File: config.mk
export PLATFORM = asap7
export DESIGN_NAME = rssb_ctrl
export DESIGN_NICKNAME = d
export VERILOG_FILES = /design/src/rtl/rssb_pkg.sv /design/src/rtl/rssb_fsm.sv /design/src/rtl/rssb_ctrl.sv
export SDC_FILE = /design/constraint.sdc
export NUM_CORES = 1
export LEC_CHECK = 0
export ABC_AREA = 1
export BUFFER_PORTS_ARGS = -buffer_cell BUFx4_ASAP7_75t_R
export CORE_MARGIN = 2
export CORE_UTILIZATION = 58
export CORNER = BC
export CTS_CLUSTER_DIAMETER = 40
export DETAILED_ROUTE_END_ITERATION = 12
export PLACE_DENSITY = 0.9
export SYNTH_ARGS = -nofsm -noshare
export SYNTH_HDL_FRONTEND = slang
export SYNTH_SLANG_ARGS = --single-unit
File: constraint.sdc
# times in ps, capacitances in fF
create_clock -name clk -period 350 [get_ports clk]
set_input_delay 70 -clock clk [delete_from_list [all_inputs] [get_ports clk]]
set_output_delay 70 -clock clk [all_outputs]
set_load 2 [all_outputs]
File: src/rtl/rssb_pkg.sv
// Shared types and defaults for the RSSB sequencer: state encoding, halt address
// and the operand address that aliases the program counter.
package rssb_pkg;

    typedef enum logic [2:0] {
        S_IDLE,
        S_FETCH,
        S_READ,
        S_EXEC,
        S_WRITE,
        S_UPDATE,
        S_HALT,
        S_PAUSE
    } state_t;

    // Truncated to ADDR_W by the user, so any width gets an all-ones halt address
    localparam logic [31:0] HALT_ADDR_DEFAULT = 32'hFFFF_FFFF;
    localparam int          PC_ALIAS_ADDR     = 0;

endpackage

File: src/rtl/rssb_fsm.sv
// RSSB instruction sequencer state machine: state register plus next-state and
// memory-request decode. RSSB_STEP_EN adds a step input and the PAUSE state.
module rssb_fsm
    import rssb_pkg::*;
(
    input  logic   clk,
    input  logic   rst,
    input  logic   run,
`ifdef RSSB_STEP_EN
    input  logic   step,
`endif
    input  logic   mem_ready,
    input  logic   fetch_halt,
    input  logic   fetch_zero,
    input  logic   ir_zero,
    output state_t state,
    output logic   mem_req,
    output logic   mem_we,
    output logic   busy,
    output logic   halted
);

    state_t next_state;

    always_ff @(posedge clk or posedge rst) begin
        if (rst) state <= S_IDLE;
        else     state <= next_state;
    end

    // Requests decode straight from state so reset drops them asynchronously
    always_comb begin
        next_state = state;
        mem_req    = 1'b0;
        mem_we     = 1'b0;
        busy       = 1'b1;
        halted     = 1'b0;
        case (state)
            S_IDLE: begin
                busy = 1'b0;
                if (run) next_state = S_FETCH;
            end
            S_FETCH: begin
                mem_req = 1'b1;
                if (mem_ready) begin
                    if (fetch_halt)      next_state = S_HALT;
                    else if (fetch_zero) next_state = S_EXEC;
                    else                 next_state = S_READ;
                end
            end
            S_READ: begin
                mem_req = 1'b1;
                if (mem_ready) next_state = S_EXEC;
            end
            S_EXEC: next_state = ir_zero ? S_UPDATE : S_WRITE;
            S_WRITE: begin
                mem_req = 1'b1;
                mem_we  = 1'b1;
                if (mem_ready) next_state = S_UPDATE;
            end
            S_UPDATE: begin
`ifdef RSSB_STEP_EN
                next_state = run ? S_PAUSE : S_IDLE;
`else
                next_state = run ? S_FETCH : S_IDLE;
`endif
            end
            S_HALT: begin
                busy   = 1'b0;
                halted = 1'b1;
            end
            S_PAUSE: begin
                busy = 1'b0;
`ifdef RSSB_STEP_EN
                if (!run)      next_state = S_IDLE;
                else if (step) next_state = S_FETCH;
`else
                next_state = S_IDLE;
`endif
            end
            default: next_state = S_IDLE;
        endcase
    end

endmodule

File: src/rtl/rssb_ctrl.sv
// RSSB one-instruction processor sequencer: PC, accumulator and operand registers
// around rssb_fsm. Optional single-step mode is enabled by defining RSSB_STEP_EN.
module rssb_ctrl
    import rssb_pkg::*;
#(
    parameter int                WIDTH     = 8,
    parameter int                ADDR_W    = 8,
    parameter logic [ADDR_W-1:0] PC_RESET  = ADDR_W'(1),
    parameter logic [ADDR_W-1:0] HALT_ADDR = HALT_ADDR_DEFAULT[ADDR_W-1:0]
) (
    input  logic              clk,
    input  logic              rst,
    input  logic              run,
`ifdef RSSB_STEP_EN
    input  logic              step,
`endif
    output logic              mem_req,
    output logic              mem_we,
    output logic [ADDR_W-1:0] mem_addr,
    output logic [WIDTH-1:0]  mem_wdata,
    input  logic [WIDTH-1:0]  mem_rdata,
    input  logic              mem_ready,
    output logic              busy,
    output logic              halted,
    output logic [WIDTH-1:0]  acc,
    output logic [ADDR_W-1:0] pc
);

    state_t            state;
    logic [ADDR_W-1:0] ir;
    logic [WIDTH-1:0]  md;
    logic [WIDTH-1:0]  res;
    logic              brw;

    logic [ADDR_W-1:0] fetch_word;
    logic              ir_zero;
    logic [WIDTH-1:0]  operand;
    logic [WIDTH-1:0]  result;
    logic              borrow;
    logic [ADDR_W-1:0] base;

    assign fetch_word = mem_rdata[ADDR_W-1:0];
    assign ir_zero    = (ir == ADDR_W'(PC_ALIAS_ADDR));

    rssb_fsm u_fsm (
        .clk        (clk),
        .rst        (rst),
        .run        (run),
`ifdef RSSB_STEP_EN
        .step       (step),
`endif
        .mem_ready  (mem_ready),
        .fetch_halt (fetch_word == HALT_ADDR),
        .fetch_zero (fetch_word == ADDR_W'(PC_ALIAS_ADDR)),
        .ir_zero    (ir_zero),
        .state      (state),
        .mem_req    (mem_req),
        .mem_we     (mem_we),
        .busy       (busy),
        .halted     (halted)
    );

    // Address 0 reads back as the PC; a zero operand address also turns UPDATE into a jump
    always_comb begin
        operand = ir_zero ? WIDTH'(pc) : md;
        result  = operand - acc;
        borrow  = $signed(operand) < $signed(acc);
        base    = ir_zero ? res[ADDR_W-1:0] : pc;
    end

    // pc and ir cannot change while a request is pending, so address and data stay stable
    always_comb begin
        mem_addr  = '0;
        mem_wdata = '0;
        case (state)
            S_FETCH: mem_addr = pc;
            S_READ:  mem_addr = ir;
            S_WRITE: begin
                mem_addr  = ir;
                mem_wdata = res;
            end
            default: ;
        endcase
    end

    always_ff @(posedge clk or posedge rst) begin
        if (rst) begin
            pc  <= PC_RESET;
            acc <= '0;
            ir  <= '0;
            md  <= '0;
            res <= '0;
            brw <= 1'b0;
        end else begin
            case (state)
                S_FETCH: if (mem_ready) ir <= fetch_word;
                S_READ:  if (mem_ready) md <= mem_rdata;
                S_EXEC: begin
                    acc <= result;
                    res <= result;
                    brw <= borrow;
                end
                S_UPDATE: pc <= base + ADDR_W'(brw ? 2 : 1);
                default: ;
            endcase
        end
    end

endmodule

==> results.toml, run 1 <==
[status]
outcome = "finished, final reports clean"

[place]
dp_hpwl_um = 710
place_area_sq_um = 45.7
place.gp.congestion = 0.587
dp.cells = 438
preCtsSetupSlack_ps = 25.3
port_buffers = 47

[routing]
vias = 2989
ant_nets = 0
drt_pre_antenna_iters = 4
drtIter0Drc = 68
wl_m4_um = 99
vias_per_cell = 6.70
drc = 0
wl_um = 865
m3_length_um = 453
drt-m2-wl_um = 284
wire_per_inst_um = 1.94

[synth]
synth.yosys.warnings = 1
yosys-top-cells-area = "DFFASRHQNx1, NOR2x1, AO21x1"
ys_seq_area_share_pct = 35.7
synthesis.area_sq_um = 38.3
ys_types = 30
yosys.area.top_type = "DFFASRHQNx1"
syn_inst = 306
synth-seq-cells = 36
yosys.area.top_type_share_pct = 35.7
synth.avg_cell_area_sq_um = 0.125

[global_route]
grt_first_pass_wirelength_mm = 1.39
grt_overflow_total = 0
grt_use_total_pct = 7.19
grt_pass1_vias = 2717
grt_start_max_net_pins = 26

[die]
core_area_sq_um = 63.0
fp.dieArea_sq_um = 147
start_util_pct = 60.8
chipHeight_um = 12.1
ios = 48
die_w_um = 12.1
fp-row-count = 29

[setup_path]
crit_fanout = 25
endpoint_kind = "register"
slowest_stage = "DFFASRHQNx1"
crit_arrival_ps = 359
path_class = "reg2reg"
setup.worst_path.start_class = "register"
critical_path.max_stage_delay_ps = 53
cp_cell_sequence = "NAND2x2, NOR2x2, NAND2x2, OA21x2, XOR2x2, NOR2x1, AOI21x1, OR2x2, AO21x1, FAx1, AND3x1, AO21x1"
crit_required_ps = 376

[layout]
layout-drive-gt1-share_pct = 24.0
area_growth_syn_to_layout_pct = 21.2
final_common_cell = "BUFx4"
final_cell_mix = "BUFx4, INVx1, NOR2x1"
fill_cells = 331
multiInputGateArea_sq_um = 21.8
seqCellArea_sq_um = 13.6
fin_nets = 401
final_cells = 446
antenna-diode-count = 0
final_area_sq_um = 46.4

[sta]
maxSlewViolCount = 0
max_freq_mhz = 3000
min_period_ps = 333
fin_tns_setup_ps = 0
hold_viol = 0
worst_slew_pin_slew_ps = 99.1
final.setup.worst_slack_ps = 16.8
rsz0062_at_grt = "no"
final-setup-viol-count = 0
relSlewSlack_pct = 69.0
fin_crit_sh_pct = 95.2
skew_ps = 4.71

[cts]
cts_sinks = 36
numCtsBuffers = 5
root_buffer = "BUFx2"
clock_latency_ps = 40
path_clk_slew_ps = 28
cts_htree_levels = 2
cts_setup_buffers = 0
hold_buffers = 0
ctsResizeCount = 0
cts_tree = "done"
cts_buffer_depth = 2

[pwr]
leakage_nw = 24.3
fin_total_pwr_w = 0.00134
vdd_ir_drop_max_uv = 7140
power.density_nw_per_um2 = 28900

[job]
maxCapViolCount = 0

[hold_path]
hp-class = "reg2reg"
## stage by stage
stage	util, %	hold slack, ps
after detailed placement	72.5	39.9
after CTS	73.6	40.4
after global placement	72.5	39.3
after global routing	73.6	41.2
final	73.6	40.3
after floorplan	-	37.9
## routing by layer
layer / vias to the layer above / global-route usage [%] / part of all wire, %
M6: 0 / 0 / 0
M1: 1126 / - / -
M7: - / 0 / 0
M2: 1611 / 14.9 / 33
M5: 0 / 1.67 / 3.0
M3: 209 / 15.3 / 52
M4: 43 / 2.86 / 11
## power breakdown
group	switching [W]	total, W	internal (W)
combinational	0.000490	0.000923	0.000433
clock	0.0000535	0.0000910	0.0000375
sequential	0.0000734	0.000325	0.000252
total	0.000617	0.00134	0.000722
## worst max-delay path, delay by kind of cell, from the launching register on
kind / cells / cell delay, ps
AOI/OAI and AO/OA: 4 / 72
and+or+nand+nor: 6 / 126
DFF: 1 / 53
xor gates and xnor gates: 1 / 30
adders and majority gates: 1 / 31
## cell usage after synthesis (all sizes together)
master	number
INV	44
NOR2	42
AO21	40
DFFASRHQN	36
NAND2	32
AND3	30
AOI21	11
BUF	11
OA21	11
AO32	8
OAI21	8
XOR2	7
XNOR2	5
AND2	4
NAND3	4
AO22	2
FA	2
NOR3	2
AND4	1
OA211	1
OAI22	1
OR2	1
OR4	1
OR5	1
TIEHI	1
## area by class of cell
cell class / instances / share of cell area (%)
clock inverter: 1 / 0.189
timing repair buffer: 50 / 10.9
sequential: 36 / 29.4
clock buffer: 7 / 1.32
inverter: 44 / 4.15
tap: 58 / 3.65
tie: 36 / 3.40
multi-input combinational: 214 / 47.0
## flip-flops by register name, summed over array words and instances (netlist names)
signal       count
res              8
brw              1
md               8
ir               8
pc               8
u_fsm.state      3
## cells by family after synthesis
group | Yosys count | synth area share (%)
other cells | 1 | 0.114
xor+xnor | 12 | 5.07
buf+inv | 55 | 7.31
simple gates | 118 | 29.0
compound gates | 82 | 21.8
fa+ha+maj | 2 | 1.07
flops | 36 | 35.7
## worst paths after layout
path | from | end | slack, ps | cells after the start
setup / recovery | ir[0] | res[7] | 17 | 12
max in group asynchronous | rst | pc[0] | 224 | 3
hold reg to reg | pc[3] | pc[3] | 40 | 1
hold / removal | pc[3] | pc[3] | 40 | 1
setup reg to reg | ir[0] | res[7] | 17 | 12
min in group asynchronous | rst | pc[1] | 51 | 2
(Power assumes the default switching activity.)
==> inputs of run 2 (changes only) <==
--- a/config.mk
+++ b/config.mk
@@ -8,11 +8,11 @@
 export ABC_AREA = 1
 export BUFFER_PORTS_ARGS = -buffer_cell BUFx4_ASAP7_75t_R
 export CORE_MARGIN = 2
-export CORE_UTILIZATION = 58
+export CORE_UTILIZATION = 36
 export CORNER = BC
 export CTS_CLUSTER_DIAMETER = 40
 export DETAILED_ROUTE_END_ITERATION = 12
-export PLACE_DENSITY = 0.9
+export PLACE_DENSITY = 0.64
 export SYNTH_ARGS = -nofsm -noshare
 export SYNTH_HDL_FRONTEND = slang
 export SYNTH_SLANG_ARGS = --single-unit
==> run 2 against run 1 <==
Critical path depth down 7. Setup slack better by 6.5 ps. Utilization down 28 points. First-iteration DRC count up 26%. Flip-flop and latch count unchanged. Critical path type is now reg2out. Critical endpoint is now mem_req. Largest cell class unchanged. Highest routed layer unchanged.
==> results.toml, run 2 (synthesis results as in run 1) <==
[cts]
ctsResizeCount = 0
cts_htree_levels = 2
cts_buffer_depth = 2
root_buffer = "BUFx2"
cts_setup_buffers = 0
cts_sinks = 36
clock_latency_ps = 41
numCtsBuffers = 5
cts_tree = "done"
path_clk_slew_ps = 29
hold_buffers = 0

[pwr]
fin_total_pwr_w = 0.00133
vdd_ir_drop_max_uv = 6520
power.density_nw_per_um2 = 28400
leakage_nw = 24.3

[sta]
final.setup.worst_slack_ps = 23.2
hold_viol = 0
min_period_ps = 327
max_freq_mhz = 3060
fin_crit_sh_pct = 93.4
skew_ps = 4.27
worst_slew_pin_slew_ps = 100
rsz0062_at_grt = "no"
relSlewSlack_pct = 68.6
maxSlewViolCount = 0
final-setup-viol-count = 0
fin_tns_setup_ps = 0

[routing]
wl_m4_um = 80
drc = 0
drtIter0Drc = 86
ant_nets = 0
wire_per_inst_um = 1.95
vias_per_cell = 6.40
wl_um = 901
vias = 2956
drt_pre_antenna_iters = 3
m3_length_um = 451
drt-m2-wl_um = 347

[setup_path]
cp_common_cell = "INVx1"
path_class = "reg2out"
cp_cell_sequence = "INVx1, AND3x1, INVx1, NAND2x1, BUFx4"
crit_required_ps = 280
setup.worst_path.start_class = "register"
critical_path.max_stage_delay_ps = 82
critPathTopFamily = "flip-flops"
endpoint_kind = "primary output"
slowest_stage = "DFFASRHQNx1"
crit_arrival_ps = 257
r2r_slack_ps = 29
crit_fanout = 15
cp_num_buf_inv = 3

[die]
core_area_sq_um = 102
fp-row-count = 37
chipHeight_um = 14.3
fp.dieArea_sq_um = 205
die_w_um = 14.3
ios = 48
start_util_pct = 37.5

[job]
maxCapViolCount = 0

[place]
dp_hpwl_um = 741
place_area_sq_um = 46.1
preCtsSetupSlack_ps = 38.1
port_buffers = 47
place.gp.congestion = 0.570
dp.cells = 454

[hold_path]
hp-class = "reg2reg"

[layout]
area_growth_syn_to_layout_pct = 22.2
final_cells = 462
fill_cells = 572
final_common_cell = "BUFx4"
layout-drive-gt1-share_pct = 24.0
final_cell_mix = "BUFx4, INVx1, NOR2x1"
final_area_sq_um = 46.8
fin_nets = 401
antenna-diode-count = 0

[status]
outcome = "finished, final reports clean"

[global_route]
grt_start_max_net_pins = 26
grt_overflow_total = 0
grt_use_total_pct = 5.34
grt_first_pass_wirelength_mm = 1.44
grt_pass1_vias = 2619
## run 2: changes by cell type in the layout (fill, tap and decap cells not counted)
| cell | delta |
|---|---|
| BUFx2 | -1 |
| BUFx8 | -1 |
| INVx4 | +1 |
| INVx5 | +1 |
## run 2: metrics by stage
step	hold WS, ps	utilization, %
3_5_place_dp	39.6	45.3
3_3_place_gp	39.6	45.3
4_1_cts	40.5	45.9
5_1_grt	41.5	45.9
6_report	40.3	45.9
2_1_floorplan	37.9	-
## run 2: worst paths after layout
kind                                     start      end  cells after the start
worst min-delay path                     pc[3]    pc[3]                      1
worst max-delay path            u_fsm.state[0]  mem_req                      5
min in group asynchronous                  rst    pc[1]                      2
worst min register to register           pc[3]    pc[3]                      1
max in group asynchronous                  rst    pc[0]                      3
worst max register to register           ir[4]   res[7]                     12
## run 2: final cells by class
class	instances	area, sq um	share of cell area [%]
Clock buffer	5	0.365	0.779
Clock inverter	3	0.277	0.592
Inverter	44	1.92	4.11
Multi-Input combinational cell	214	21.8	46.6
Sequential cell	36	13.6	29.2
Tap cell	74	2.16	4.61
Tie cell	36	1.57	3.37
Timing Repair Buffer	50	5.06	10.8
## run 2: power breakdown
group	leakage (nW)	internal [W]	total, W	switching, W
Combinational	19.8	0.000431	0.000906	0.000475
Sequential	4.13	0.000252	0.000334	0.0000819
Clock	0.429	0.0000259	0.0000874	0.0000615
## run 2: layer usage
metal	vias up	global-route usage [%]	part of all wire, %
M5	0	1.03	2.4
M4	30	2.10	8.9
M3	176	11.1	50
M2	1624	11.5	39
M1	1126	-	-
M6	0	0	0
M7	-	0	0
